$ cat src/rtl/cla_pkg.sv
// Shared types and lookahead helpers for the pipelined CLA adder.
// Helpers work on MAXG-wide vectors so one definition serves any GROUP/NGRP.
package cla_pkg;

   localparam int MAXG = 64;

   typedef struct packed {
      logic p;
      logic g;
   } pg_t;

   function automatic int ngrp(input int width, input int group);
      return width / group;
   endfunction

   // Combined propagate/generate of the lowest n positions; n = 0 gives identity (p=1, g=0).
   function automatic pg_t grp_pg(input logic [MAXG-1:0] p, input logic [MAXG-1:0] g,
                                  input int n);
      pg_t r;
      r.p = 1'b1;
      r.g = 1'b0;
      for (int i = 0; i < MAXG; i++) begin
         if (i < n) begin
            r.g = g[i] | (p[i] & r.g);
            r.p = r.p & p[i];
         end
      end
      return r;
   endfunction

   // Carry into block n, looked ahead directly from the block P/G terms and c0.
   function automatic logic block_carries(input logic [MAXG-1:0] bp, input logic [MAXG-1:0] bg,
                                          input logic c0, input int n);
      pg_t r;
      r = grp_pg(bp, bg, n);
      return r.g | (r.p & c0);
   endfunction

endpackage

$ cat src/rtl/cla_group.sv
// One GROUP-bit lookahead block: block P/G from bit p/g, and the carry into
// every bit of the block given the block carry-in.
module cla_group
   import cla_pkg::*;
#(
   parameter int GROUP = 8
) (
   input  logic [GROUP-1:0] p,
   input  logic [GROUP-1:0] g,
   input  logic             ci,
   output logic             bp,
   output logic             bg,
   output logic [GROUP-1:0] c
);

   always_comb begin
      logic [MAXG-1:0] pe;
      logic [MAXG-1:0] ge;
      pg_t             r;
      pe = '0;
      ge = '0;
      pe[GROUP-1:0] = p;
      ge[GROUP-1:0] = g;
      r  = grp_pg(pe, ge, GROUP);
      bp = r.p;
      bg = r.g;
      c  = '0;
      for (int i = 0; i < GROUP; i++) begin
         r    = grp_pg(pe, ge, i);
         c[i] = r.g | (r.p & ci);
      end
   end

endmodule

$ cat src/rtl/cla_pipe_adder.sv
// Pipelined two-level carry-lookahead adder/subtractor with valid/ready flow control.
// Define CLA_FLAGS_EN to add registered ovf/zero/neg outputs.
module cla_pipe_adder
   import cla_pkg::*;
#(
   parameter int WIDTH  = 32,
   parameter int GROUP  = 8,
   parameter int STAGES = 2
) (
   input  logic             clk,
   input  logic             rst,
   input  logic             in_valid,
   output logic             in_ready,
   input  logic [WIDTH-1:0] a,
   input  logic [WIDTH-1:0] b,
   input  logic             cin,
   input  logic             sub,
   output logic             out_valid,
   input  logic             out_ready,
   output logic [WIDTH-1:0] sum,
   output logic             cout
`ifdef CLA_FLAGS_EN
   ,
   output logic             ovf,
   output logic             zero,
   output logic             neg
`endif
);

   localparam int NGRP = ngrp(WIDTH, GROUP);

   if (WIDTH % GROUP != 0) begin : g_bad_group
      $fatal(1, "cla_pipe_adder: WIDTH must be a multiple of GROUP");
   end
   if (STAGES < 1 || STAGES > 3) begin : g_bad_stages
      $fatal(1, "cla_pipe_adder: STAGES must be 1..3");
   end
   if (GROUP > MAXG || NGRP > MAXG) begin : g_too_wide
      $fatal(1, "cla_pipe_adder: GROUP and NGRP must not exceed MAXG");
   end

   // Handshake: a beat moves on a cycle where valid and ready are both high.
   // The whole pipe advances together (adv); in_ready is adv, so it is
   // combinational from out_ready, and a full pipe frees a slot in the same
   // cycle its output is taken.
   logic adv;
   assign adv      = ~out_valid | out_ready;
   assign in_ready = adv;

   logic [WIDTH-1:0] bb, p0, g0;
   logic             c00;
   assign bb  = sub ? ~b : b;
   assign c00 = sub ? ~cin : cin;
   assign p0  = a ^ bb;
   assign g0  = a & bb;

   logic [NGRP-1:0] gp0, gg0;
   for (genvar gi = 0; gi < NGRP; gi++) begin : g_blk_pg
      cla_group #(.GROUP(GROUP)) u_pg (
         .p  (p0[gi*GROUP +: GROUP]),
         .g  (g0[gi*GROUP +: GROUP]),
         .ci (1'b0),
         .bp (gp0[gi]),
         .bg (gg0[gi]),
         .c  ()
      );
   end

   logic             v1, c01;
   logic [WIDTH-1:0] p1, g1;
   logic [NGRP-1:0]  gp1, gg1;
   if (STAGES == 3) begin : g_pg_reg
      always_ff @(posedge clk) begin
         if (rst)      v1 <= 1'b0;
         else if (adv) v1 <= in_valid;
      end
      always_ff @(posedge clk) begin
         if (adv) begin
            p1  <= p0;
            g1  <= g0;
            gp1 <= gp0;
            gg1 <= gg0;
            c01 <= c00;
         end
      end
   end else begin : g_pg_thru
      assign v1  = in_valid;
      assign p1  = p0;
      assign g1  = g0;
      assign gp1 = gp0;
      assign gg1 = gg0;
      assign c01 = c00;
   end

   logic [NGRP:0] bc;
   always_comb begin
      logic [MAXG-1:0] pe;
      logic [MAXG-1:0] ge;
      pe = '0;
      ge = '0;
      pe[NGRP-1:0] = gp1;
      ge[NGRP-1:0] = gg1;
      bc = '0;
      for (int j = 0; j <= NGRP; j++) bc[j] = block_carries(pe, ge, c01, j);
   end

   logic [WIDTH-1:0] cb;
   for (genvar gi = 0; gi < NGRP; gi++) begin : g_blk_c
      cla_group #(.GROUP(GROUP)) u_c (
         .p  (p1[gi*GROUP +: GROUP]),
         .g  (g1[gi*GROUP +: GROUP]),
         .ci (bc[gi]),
         .bp (),
         .bg (),
         .c  (cb[gi*GROUP +: GROUP])
      );
   end

   logic             v2, co2;
   logic [WIDTH-1:0] p2, c2;
   if (STAGES >= 2) begin : g_c_reg
      always_ff @(posedge clk) begin
         if (rst)      v2 <= 1'b0;
         else if (adv) v2 <= v1;
      end
      always_ff @(posedge clk) begin
         if (adv) begin
            p2  <= p1;
            c2  <= cb;
            co2 <= bc[NGRP];
         end
      end
   end else begin : g_c_thru
      assign v2  = v1;
      assign p2  = p1;
      assign c2  = cb;
      assign co2 = bc[NGRP];
   end

   logic [WIDTH-1:0] sum_n;
   assign sum_n = p2 ^ c2;

   always_ff @(posedge clk) begin
      if (rst) begin
         out_valid <= 1'b0;
         sum       <= '0;
         cout      <= 1'b0;
`ifdef CLA_FLAGS_EN
         ovf       <= 1'b0;
         zero      <= 1'b0;
         neg       <= 1'b0;
`endif
      end else if (adv) begin
         out_valid <= v2;
         if (v2) begin
            sum  <= sum_n;
            cout <= co2;
`ifdef CLA_FLAGS_EN
            // Signed overflow: carry into the MSB disagrees with carry out of it.
            ovf  <= c2[WIDTH-1] ^ co2;
            zero <= ~|sum_n;
            neg  <= sum_n[WIDTH-1];
`endif
         end
      end
   end

endmodule

$ cat config.mk
export PLATFORM = asap7
export DESIGN_NAME = cla_pipe_adder
export DESIGN_NICKNAME = d
export VERILOG_FILES = /design/src/rtl/cla_pkg.sv /design/src/rtl/cla_group.sv /design/src/rtl/cla_pipe_adder.sv
export SDC_FILE = /design/constraint.sdc
export NUM_CORES = 1
export LEC_CHECK = 0
export BUFFER_PORTS_ARGS = -buffer_cell BUFx2_ASAP7_75t_R
export CAP_MARGIN = 20
export CORE_MARGIN = 1.2
export CORE_UTILIZATION = 51
export CORNER = BC
export CTS_CLUSTER_SIZE = 12
export DETAILED_ROUTE_END_ITERATION = 7
export GPL_ROUTABILITY_DRIVEN = 1
export HOLD_SLACK_MARGIN = 8.0
export PLACE_DENSITY_LB_ADDON = 0.12
export SETUP_SLACK_MARGIN = 10.0
export SYNTH_ARGS = -nofsm -noshare
export SYNTH_HDL_FRONTEND = slang
export SYNTH_SLANG_ARGS = --single-unit
$ cat constraint.sdc
# times in ps, capacitances in fF
create_clock -name clk -period 255 [get_ports clk]
set_input_delay 0 -clock clk [delete_from_list [all_inputs] [get_ports clk]]
set_output_delay 0 -clock clk [all_outputs]
set_load 1 [all_outputs]
==> qor.txt, run 1 <==
status: finished clean
Gate Count Post-Synth: 640
number of buffers added on ports: 104
Most used DFF post-synth: DFFHQNx1_ASAP7_75t_R
Core Footprint: 163 um2
clock latency on the worst-skew pair: 49 ps
Pleak: 69.2 nW
Final Hold Violating Endpoints: 0
initial core utilization: 0.524
final setup margin: 15.2 ps
die footprint: 235 um2
remaining global-route overflow: 0
Crit-path slowest cell: AND5x1_ASAP7_75t_R
Root Buffer Master: BUFx4_ASAP7_75t_R
setup_tns: 0 ps
# IOs: 105
endpoint of the worst-slack reg-to-reg timing path: c2[30]$_DFFE_PP_
Area Overhead vs Synth: 26.1%
path type of the worst min-delay path: in -> reg
yosys warns: 1
all-layer global routing usage: 0.0887
top area cells in the synthesized netlist: DFFHQNx1_ASAP7_75t_R, XOR2x2_ASAP7_75t_R, AO21x1_ASAP7_75t_R, OA211x2_ASAP7_75t_R, NOR2x1_ASAP7_75t_R
TritonCTS clock tree: done
syn nets: 710
std cell rows: 47
clock period minus worst slack: 240 ps
mapped cell area: 85.4 um2
hold_ws: 10.4 ps
Worst Path Required: 297 ps
Clock Skews: 2.91 ps
clock tree buffer depth: 2
post-placement cell area: 97.8 um2
Yosys reg bits: 100
via/cell ratio: 6.52
RSZ-0062 raised after global routing: no
list of cells traversed by the critical path: BUFx2 > BUFx2 > BUFx2 > BUFx2 > INVx1 > AND4x1 > AO21x1 > AND4x1 > OR5x1 > AO21x2 > AND5x1 > OA211x2 > OA21x2 > AO221x1 > BUFx2
cts-stage hold buffer count: 111
fraction of post-synthesis cell area in the top cell type by area: 0.342
number of setup violations in the final report: 0
average cell area after synthesis: 0.133 um2
Final Slew Violations: 0
design area: 108 um2
Max FO, Critical Path: 7
measured slew at the worst slew-check pin: 144 ps
share of final-layout standard cells stronger than drive strength 1: 0.565
start point of the worst min-delay path: b[6]
cell type contributing the most total cell area after synthesis: DFFHQNx1_ASAP7_75t_R
die span in x: 15.3 um
DR WL/cell: 1.70 um
Routed WL: 1670 um
kind of launch point of the worst setup path: input port
number of buffers inserted during clock tree synthesis: 9
GP Congestion: 0.595
Worst Reg2Reg Path Length in Cells: 8
fmax: 4170 MHz
placed cell count: 854
half-perimeter wire length after detailed placement: 1250 um
number of nets at the end of the flow: 952
cts repair resizes: 0
Critical R2R Launch: out_valid$_SDFFE_PP0P_
Antenna Diode Count: 0
clock slew seen by the registers of the worst setup and hold paths: 21 ps
PwrDens: 16800 nW/um2
final antenna-violating net count: 0
number of vias in the routed layout: 6396
number of global-route vias before repair: 6230
sum of internal, switching and leakage power: 1.81 mW
core utilization of the finished layout: 0.660
Detailed Route Iter0 Violations: 172
FF-to-FF setup slack: 33 ps
FFs w/ async S/R, synth: 0
filler-free cell count of the finished design: 981
count of unique library cells instantiated by Yosys: 36
Fillers: 899
headroom to the max-slew limit: 0.551
number of clock sinks: 100
largest delay contributor family on the critical path: compound AO/OA/AOI/OAI gates
Post-route DRC: 0
die outline height: 15.3 um
Crit path buffers/inverters: 6
Final period util: 0.941
Post-CTS Repair Setup Buffers: 0
delay contributed by the slowest stage of the critical path: 31 ps
Peak VDD IR: 0.00365 V
leading cell types in the layout, fill and taps excluded: BUFx2_ASAP7_75t_R, DFFHQNx1_ASAP7_75t_R, XOR2x2_ASAP7_75t_R, AO21x1_ASAP7_75t_R, INVx1_ASAP7_75t_R
H-tree depth reported by CTS: 3
arrival time worst endpoint: 282 ps
classification of the worst setup path: in -> reg
setup slack at placement: -26.8 ps
worst hold endpoint: p2[6]$_DFFE_PP_
endpoint type of the worst setup path: register
maximum number of pins on one net before global-route repair: 77
global-route wire length before repair: 2750 um
number of cells traversed by the worst hold path: 5
max capacitance violation total: 0
sequential cell area fraction in the yosys report: 0.342
Worst path most repeated cell: BUFx2_ASAP7_75t_R
Pre-Repair DR Iteration Count: 4
most common cell after layout, fill and taps aside: BUFx2_ASAP7_75t_R
[cells in the mapped netlist, drive strengths merged (2+ instances only)]
| master | instances |
|---|---|
| BUF | 30 |
| AO221 | 14 |
| NAND2 | 46 |
| AO31 | 2 |
| INV | 58 |
| AOI21 | 3 |
| DFFHQN | 100 |
| OA211 | 47 |
| OR3 | 9 |
| OA21 | 18 |
| MAJ | 15 |
| XNOR2 | 16 |
| OA22 | 2 |
| AND3 | 13 |
| AND4 | 4 |
| OR2 | 17 |
| AO32 | 3 |
| AND2 | 20 |
| AO21 | 73 |
| AO22 | 6 |
| NOR2 | 52 |
| AND5 | 2 |
| OA222 | 2 |
| XOR2 | 80 |
[where the power goes]
| part | switching, mW | leakage [nW] | internal [mW] |
|---|---|---|---|
| logic | 0.240 | 52.3 | 0.427 |
| registers | 0.0746 | 15.5 | 0.723 |
| clock network | 0.200 | 1.35 | 0.150 |
[area by class of cell]
| cell class | instances | area (um2) | area share |
|---|---|---|---|
| clock inverter | 2 | 0.175 | 0.00163 |
| tap | 94 | 2.74 | 0.0255 |
| clock buffer | 14 | 1.57 | 0.0146 |
| timing repair buffer | 261 | 20.0 | 0.186 |
| sequential | 100 | 29.2 | 0.271 |
| multi-input combinational | 452 | 51.4 | 0.477 |
| inverter | 58 | 2.58 | 0.0240 |
[worst max-delay path by stage]
stage / from / to / slack, ps / depth (start not counted)
floorplan: sub / c2[29]$_DFFE_PP_ / 10 / 11
global placement: sub / c2[30]$_DFFE_PP_ / -24 / 11
detailed placement: sub / c2[30]$_DFFE_PP_ / -27 / 11
CTS: sub / c2[30]$_DFFE_PP_ / 19 / 12
global route: sub / c2[30]$_DFFE_PP_ / 11 / 12
finish: cin / c2[30]$_DFFE_PP_ / 15 / 15
[tightest hold or removal path, cell delays in order]
cell and delay (ps):
BUFx2_ASAP7_75t_R 11, XOR2x2_ASAP7_75t_R 18, BUFx3_ASAP7_75t_R 14, XOR2x2_ASAP7_75t_R 18, AO21x1_ASAP7_75t_R 13
[layer usage]
metal	vias up	wire length (um)	part of all wire	track usage
M1	2653	-	-	-
M2	3417	670	0.40	0.198
M3	262	799	0.48	0.178
M4	64	141	0.084	0.0241
M5	0	61	0.036	0.0306
M6	0	0	0	0
M7	-	0	0	0
[sequential cells by signal, summed over array words and instances, names as in the netlist]
name	flops
p2	32
c2	32
co2	1
v2	1
cout	1
out_valid	1
sum	32
[kinds of logic (layout without fill, tap and decap cells)]
kind of cell | after synthesis | after routing | synth area share
simple gates | 166 | 166 | 0.173
buf+inv | 88 | 335 | 0.0567
xor+xnor | 96 | 96 | 0.180
flops | 100 | 100 | 0.342
fa+ha+maj | 15 | 15 | 0.0231
compound gates | 175 | 175 | 0.226
Note: power is estimated with default switching activity, not from simulation.
==> inputs of run 2 (changes only) <==
==> constraint.sdc (replaced) <==
# times in ps, capacitances in fF
create_clock -name clk -period 240 [get_ports clk]
set_input_delay 0 -clock clk [delete_from_list [all_inputs] [get_ports clk]]
set_output_delay 0 -clock clk [all_outputs]
set_load 1 [all_outputs]
==> qor.txt, run 2 (same netlist as run 1, synthesis figures left out) <==
status: finished clean (unchanged)
clock period minus worst slack: 225 ps
Crit path buffers/inverters: 2 (was 6)
arrival time worst endpoint: 266 ps (was 282 ps)
RSZ-0062 raised after global routing: no (unchanged)
DR WL/cell: 1.68 um (was 1.70 um)
placed cell count: 868 (was 854)
Antenna Diode Count: 0 (unchanged)
number of global-route vias before repair: 6273 (was 6230)
Worst Reg2Reg Path Length in Cells: 6 (was 8)
Detailed Route Iter0 Violations: 107 (was 172)
Final period util: 0.938
via/cell ratio: 6.52 (about the same)
most common cell after layout, fill and taps aside: BUFx2_ASAP7_75t_R (unchanged)
M3 Routed Length: 782 um (was 799 um)
number of vias in the routed layout: 6436 (was 6396)
clock slew seen by the registers of the worst setup and hold paths: 21 ps (about the same)
share of final-layout standard cells stronger than drive strength 1: 0.568 (was 0.565)
classification of the worst setup path: reg -> reg (was in -> reg)
maximum number of pins on one net before global-route repair: 84 (was 77)
GP Congestion: 0.566 (was 0.595)
TritonCTS clock tree: done (unchanged)
die span in x: 15.3 um (unchanged)
Pre-Repair DR Iteration Count: 4 (unchanged)
Root Buffer Master: BUFx4_ASAP7_75t_R (unchanged)
headroom to the max-slew limit: 0.545 (was 0.551)
number of nets at the end of the flow: 959 (was 952)
# IOs: 105 (unchanged)
fmax: 4440 MHz
endpoint of the worst-slack reg-to-reg timing path: c2[29]$_DFFE_PP_ (was c2[30]$_DFFE_PP_)
remaining global-route overflow: 0 (unchanged)
Area Overhead vs Synth: 26.7% (was 26.1%)
die outline height: 15.3 um (unchanged)
std cell rows: 47 (unchanged)
largest delay contributor family on the critical path: compound AO/OA/AOI/OAI gates (unchanged)
final antenna-violating net count: 0 (unchanged)
number of buffers inserted during clock tree synthesis: 9 (unchanged)
Routed WL: 1660 um (was 1670 um)
global-route wire length before repair: 2730 um (was 2750 um)
clock tree buffer depth: 2 (unchanged)
number of setup violations in the final report: 0 (unchanged)
Clock Skews: 2.66 ps (was 2.91 ps)
all-layer global routing usage: 0.0876 (was 0.0887)
Max FO, Critical Path: 83 (was 7)
M2 routed wirelength after detailed routing: 687 um (was 670 um)
worst hold endpoint: p2[19]$_DFFE_PP_ (was p2[6]$_DFFE_PP_)
number of buffers added on ports: 104 (unchanged)
hold_ws: 9.02 ps (was 10.4 ps)
list of cells traversed by the critical path: NOR2x1 > INVx2 > BUFx6f > OA21x2 > OA21x2 > AO221x1 (was BUFx2 > BUFx2 > BUFx2 > BUFx2 > INVx1 > AND4x1 > AO21x1 > AND4x1 > OR5x1 > AO21x2 > AND5x1 > OA211x2 > OA21x2 > AO221x1 > BUFx2)
measured slew at the worst slew-check pin: 146 ps (was 144 ps)
Core Footprint: 163 um2 (unchanged)
leading cell types in the layout, fill and taps excluded: BUFx2_ASAP7_75t_R, DFFHQNx1_ASAP7_75t_R, XOR2x2_ASAP7_75t_R, AO21x1_ASAP7_75t_R, INVx1_ASAP7_75t_R (unchanged)
number of cells traversed by the worst hold path: 5 (unchanged)
half-perimeter wire length after detailed placement: 1230 um (was 1250 um)
FF-to-FF setup slack: 15 ps (was 33 ps)
Pleak: 69.6 nW (was 69.2 nW)
path type of the worst min-delay path: in -> reg (unchanged)
max capacitance violation total: 0 (unchanged)
sum of M4 wire segment lengths after detailed routing: 123 um (was 141 um)
H-tree depth reported by CTS: 3 (unchanged)
kind of launch point of the worst setup path: register (was input port)
Final Slew Violations: 0 (unchanged)
top flop regs: c2 (32), p2 (32), sum (32) (unchanged)
initial core utilization: 0.524 (unchanged)
Final Hold Violating Endpoints: 0 (unchanged)
start point of the worst min-delay path: a[19] (was b[6])
PwrDens: 17500 nW/um2 (was 16800 nW/um2)
Post-route DRC: 0 (unchanged)
number of clock sinks: 100 (unchanged)
Worst path most repeated cell: OA21x2_ASAP7_75t_R (was BUFx2_ASAP7_75t_R)
Crit-path slowest cell: DFFHQNx1_ASAP7_75t_R (was AND5x1_ASAP7_75t_R)
delay contributed by the slowest stage of the critical path: 43 ps (was 31 ps)
Peak VDD IR: 0.00433 V (was 0.00365 V)
Critical R2R Launch: out_valid$_SDFFE_PP0P_ (unchanged)
filler-free cell count of the finished design: 987 (was 981)
die footprint: 235 um2 (unchanged)
Worst Path Required: 281 ps (was 297 ps)
setup_tns: 0 ps (unchanged)
clock latency on the worst-skew pair: 49 ps (about the same)
endpoint type of the worst setup path: register (unchanged)
==> run 2: cell count changes in the layout (fill, tap and decap cells not counted) <==
cell | before | now
BUFx3_ASAP7_75t_R | 40 | 53
BUFx2_ASAP7_75t_R | 216 | 210
BUFx4f_ASAP7_75t_R | 3 | 4
INVx5_ASAP7_75t_R | 1 | 0
BUFx12_ASAP7_75t_R | 1 | 0
INVx3_ASAP7_75t_R | 2 | 1
INVx4_ASAP7_75t_R | 0 | 1
==> run 2: what timing repair did <==
item,in CTS,in global routing
hold endpoints to repair,60,0
setup buffers,0,0
gates resized for setup,0,1
setup endpoints to repair,0,1
hold buffers,104,0
==> run 2: through the flow <==
stage / power [mW] / instance area [um2] / worst slack (ps) / utilization
floorplan: 1.38 / 85.6 / 0.233 / -
global route: 1.95 / 108 / 11.2 / 0.663
global placement: 1.52 / 99.1 / -33.2 / 0.607
CTS: 1.90 / 108 / 13.7 / 0.663
detailed placement: 1.53 / 99.1 / -35.9 / 0.607
finish: 1.90 / 108 / 14.9 / 0.663
==> run 2: power by group <==
part	internal (mW)	total (mW)	switching [mW]
Sequential	0.768	0.847	0.0791
Combinational	0.457	0.715	0.257
Clock	0.133	0.335	0.203
==> run 2: routing by layer <==
| layer | part of all wire | vias up | GRT usage |
|---|---|---|---|
| M4 | 0.074 | 67 | 0.0214 |
| M5 | 0.039 | 0 | 0.0317 |
| M6 | 0 | 0 | 0 |
| M3 | 0.47 | 276 | 0.175 |
| M7 | 0 | - | 0 |
| M2 | 0.41 | 3427 | 0.198 |
| M1 | - | 2666 | - |
==> run 2: worst register-to-register path: stages, from the launching register on <==
cell                  delay [ps]
DFFHQNx1_ASAP7_75t_R          43
NOR2x1_ASAP7_75t_R            18
INVx2_ASAP7_75t_R             14
BUFx6f_ASAP7_75t_R            40
OA21x2_ASAP7_75t_R            56
OA21x2_ASAP7_75t_R            23
AO221x1_ASAP7_75t_R           24
==> run 2: worst max path at each step <==
stage / from / end / depth (start not counted) / slack [ps]
after floorplan: sub / c2[29]$_DFFE_PP_ / 11 / 0.2
after global placement: sub / c2[30]$_DFFE_PP_ / 12 / -33
after detailed placement: sub / c2[30]$_DFFE_PP_ / 12 / -36
after CTS: out_valid$_SDFFE_PP0P_ / c2[20]$_DFFE_PP_ / 8 / 14
after global routing: out_valid$_SDFFE_PP0P_ / c2[20]$_DFFE_PP_ / 8 / 11
final: out_valid$_SDFFE_PP0P_ / c2[29]$_DFFE_PP_ / 6 / 15
==> run 2: layout make-up <==
cell class / count / area (um2)
Clock buffer: 14 / 1.41
Clock inverter: 1 / 0.0729
Fill cell: 871 / 54.9
Inverter: 58 / 2.60
Multi-Input combinational cell: 452 / 51.4
Sequential cell: 100 / 29.2
Tap cell: 94 / 2.74
Timing Repair Buffer: 268 / 20.8
==> inputs of run 3 (changes only) <==
--- a/config.mk
+++ b/config.mk
@@ -7,8 +7,11 @@
 export LEC_CHECK = 0
 export BUFFER_PORTS_ARGS = -buffer_cell BUFx2_ASAP7_75t_R
 export CAP_MARGIN = 20
+export CELL_PAD_IN_SITES_DETAIL_PLACEMENT = 0
+export CELL_PAD_IN_SITES_GLOBAL_PLACEMENT = 1
+export CORE_ASPECT_RATIO = 1.5
 export CORE_MARGIN = 1.2
-export CORE_UTILIZATION = 51
+export CORE_UTILIZATION = 49
 export CORNER = BC
 export CTS_CLUSTER_SIZE = 12
 export DETAILED_ROUTE_END_ITERATION = 7
==> constraint.sdc (replaced) <==
# times in ps, capacitances in fF
create_clock -name clk -period 270 [get_ports clk]
set_input_delay 0 -clock clk [delete_from_list [all_inputs] [get_ports clk]]
set_output_delay 0 -clock clk [all_outputs]
set_load 1 [all_outputs]
==> qor.txt, run 3 (same netlist as run 1, synthesis figures left out) <==
proportion of power drawn by the clock network: 0.210 (was 0.177)
global-route wire length before repair: 2680 um (was 2730 um)
Final period util: 0.879 (was 0.938)
TritonCTS clock tree: done (unchanged)
Detailed Route Iter0 Violations: 98 (was 107)
via/cell ratio: 6.26 (was 6.52)
headroom to the max-slew limit: 0.546 (was 0.545)
fmax: 4210 MHz (was 4440 MHz)
all-layer global routing usage: 0.0810 (was 0.0876)
number of setup violations in the final report: 0 (unchanged)
number of buffers added on ports: 104 (unchanged)
arrival time worst endpoint: 280 ps (was 266 ps)
Sw Pwr: 0.485 mW (was 0.539 mW)
Post-route DRC: 0 (unchanged)
GP Congestion: 0.552 (was 0.566)
std cell rows: 59 (was 47)
top flop regs: c2 (32), p2 (32), sum (32) (unchanged)
M3 Routed Length: 872 um (was 782 um)
Pre-Repair DR Iteration Count: 4 (unchanged)
DR WL/cell: 1.64 um (was 1.68 um)
clock slew seen by the registers of the worst setup and hold paths: 23 ps (was 21 ps)
endpoint type of the worst setup path: register (unchanged)
remaining global-route overflow: 0 (unchanged)
number of nets at the end of the flow: 943 (was 959)
Clock Skews: 3.71 ps (was 2.66 ps)
Peak VDD IR: 0.00621 V (was 0.00433 V)
Root Buffer Master: BUFx4_ASAP7_75t_R (unchanged)
H-tree depth reported by CTS: 3 (unchanged)
half-perimeter wire length after detailed placement: 1200 um (was 1230 um)
filler-free cell count of the finished design: 996 (was 987)
# IOs: 105 (unchanged)
setup_tns: 0 ps (unchanged)
Post-CTS Repair Setup Buffers: 0 (unchanged)
die span in x: 13.2 um (was 15.3 um)
Area Overhead vs Synth: 26.3% (was 26.7%)
die footprint: 245 um2 (was 235 um2)
sum of M4 wire segment lengths after detailed routing: 82 um (was 123 um)
fraction of power spent switching nets: 0.279 (was 0.284)
Routed WL: 1640 um (was 1660 um)
initial core utilization: 0.501 (was 0.524)
M2 routed wirelength after detailed routing: 596 um (was 687 um)
number of global-route vias before repair: 6234 (was 6273)
Core Footprint: 170 um2 (was 163 um2)
kind of launch point of the worst setup path: register (unchanged)
measured slew at the worst slew-check pin: 145 ps (was 146 ps)
max capacitance violation total: 0 (unchanged)
number of cells traversed by the worst hold path: 6 (was 5)
status: finished clean (unchanged)
Max FO, Critical Path: 60 (was 83)
RSZ-0062 raised after global routing: no (unchanged)
Pleak: 68.8 nW (was 69.6 nW)
final antenna-violating net count: 0 (unchanged)
PwrDens: 16100 nW/um2 (was 17500 nW/um2)
clock period minus worst slack: 237 ps (was 225 ps)
Worst Path Required: 312 ps (was 281 ps)
Final Hold Violating Endpoints: 0 (unchanged)
number of vias in the routed layout: 6231 (was 6436)
classification of the worst setup path: reg -> reg (unchanged)
sequential power share: 0.432 (was 0.447)
Fillers: 963 (was 871)
Worst Reg2Reg Path Length in Cells: 8 (was 6)
clock latency on the worst-skew pair: 49 ps (about the same)
Final Slew Violations: 0 (unchanged)
number of clock sinks: 100 (unchanged)
Antenna Diode Count: 0 (unchanged)
share of final-layout standard cells stronger than drive strength 1: 0.560 (was 0.568)
clock tree buffer depth: 2 (unchanged)
die outline height: 18.6 um (was 15.3 um)
most common cell after layout, fill and taps aside: BUFx2_ASAP7_75t_R (unchanged)
leading cell types in the layout, fill and taps excluded: BUFx2_ASAP7_75t_R, DFFHQNx1_ASAP7_75t_R, XOR2x2_ASAP7_75t_R, AO21x1_ASAP7_75t_R, INVx1_ASAP7_75t_R (unchanged)
placed cell count: 860 (was 868)
Logic pwr share: 0.358 (was 0.377)
internal power: 1.25 mW (was 1.36 mW)
maximum number of pins on one net before global-route repair: 67 (was 84)
number of buffers inserted during clock tree synthesis: 9 (unchanged)
path type of the worst min-delay path: in -> reg (unchanged)
## run 3: path summary, 6_finish.rpt
kind | start | end | slack (ps)
worst min-delay path | out_ready | p2[15]$_DFFE_PP_ | 10
worst max-delay path | out_valid$_SDFFE_PP0P_ | c2[9]$_DFFE_PP_ | 33
worst min register to register | c2[3]$_DFFE_PP_ | c2[3]$_DFFE_PP_ | 47
worst max register to register | out_valid$_SDFFE_PP0P_ | c2[9]$_DFFE_PP_ | 33
## run 3: metal layers
layer / up-vias / global-route usage / share of wire
M6: 0 / 0 / 0
M5: 0 / 0.0333 / 0.052
M2: 3318 / 0.157 / 0.36
M3: 205 / 0.182 / 0.53
M4: 73 / 0.0194 / 0.050
M7: - / 0 / 0
M1: 2635 / - / -
## run 3: power by group through the flow
stage | clock [mW] | combinational, mW | sequential, mW
2_1_floorplan | 0 | 0.460 | 0.767
3_3_place_gp | 0 | 0.560 | 0.773
3_5_place_dp | 0 | 0.565 | 0.774
4_1_cts | 0.370 | 0.624 | 0.753
5_1_grt | 0.384 | 0.649 | 0.758
6_report | 0.365 | 0.622 | 0.752
## run 3: worst max-delay path, cell delays in order (launching register included)
cell and delay (ps):
DFFHQNx1_ASAP7_75t_R 43, NOR2x1_ASAP7_75t_R 18, INVx2_ASAP7_75t_R 12, BUFx6f_ASAP7_75t_R 31, BUFx6f_ASAP7_75t_R 36, OA21x2_ASAP7_75t_R 26
BUFx2_ASAP7_75t_R 14, AOI22x1_ASAP7_75t_R 9, BUFx2_ASAP7_75t_R 16
## run 3: cell type report
| type | count | area, um2 | share of cell area |
|---|---|---|---|
| inverter | 58 | 2.57 | 0.0238 |
| clock buffer | 13 | 1.74 | 0.0161 |
| multi-input combinational | 452 | 51.4 | 0.477 |
| tap | 118 | 3.44 | 0.0319 |
| sequential | 100 | 29.2 | 0.270 |
| timing repair buffer | 252 | 19.2 | 0.178 |
| clock inverter | 3 | 0.292 | 0.00270 |
## run 3: metrics by stage
| stage | total power, mW | util | setup slack [ps] | instance area [um2] | hold WS, ps |
|---|---|---|---|---|---|
| 2_1_floorplan | 1.23 | - | 20.0 | 85.4 | -5.27 |
| 3_3_place_gp | 1.33 | 0.570 | -4.29 | 97.0 | 7.85 |
| 3_5_place_dp | 1.34 | 0.570 | -6.63 | 97.0 | 8.24 |
| 4_1_cts | 1.75 | 0.633 | 36.0 | 108 | 8.50 |
| 5_1_grt | 1.79 | 0.633 | 20.6 | 108 | 9.08 |
| 6_report | 1.74 | 0.633 | 32.6 | 108 | 9.57 |
## run 3: timing repair
item / CTS / global route
hold buffers: 119 / 1
gates resized for setup: 0 / 0
endpoints found under the hold margin: 61 / 1
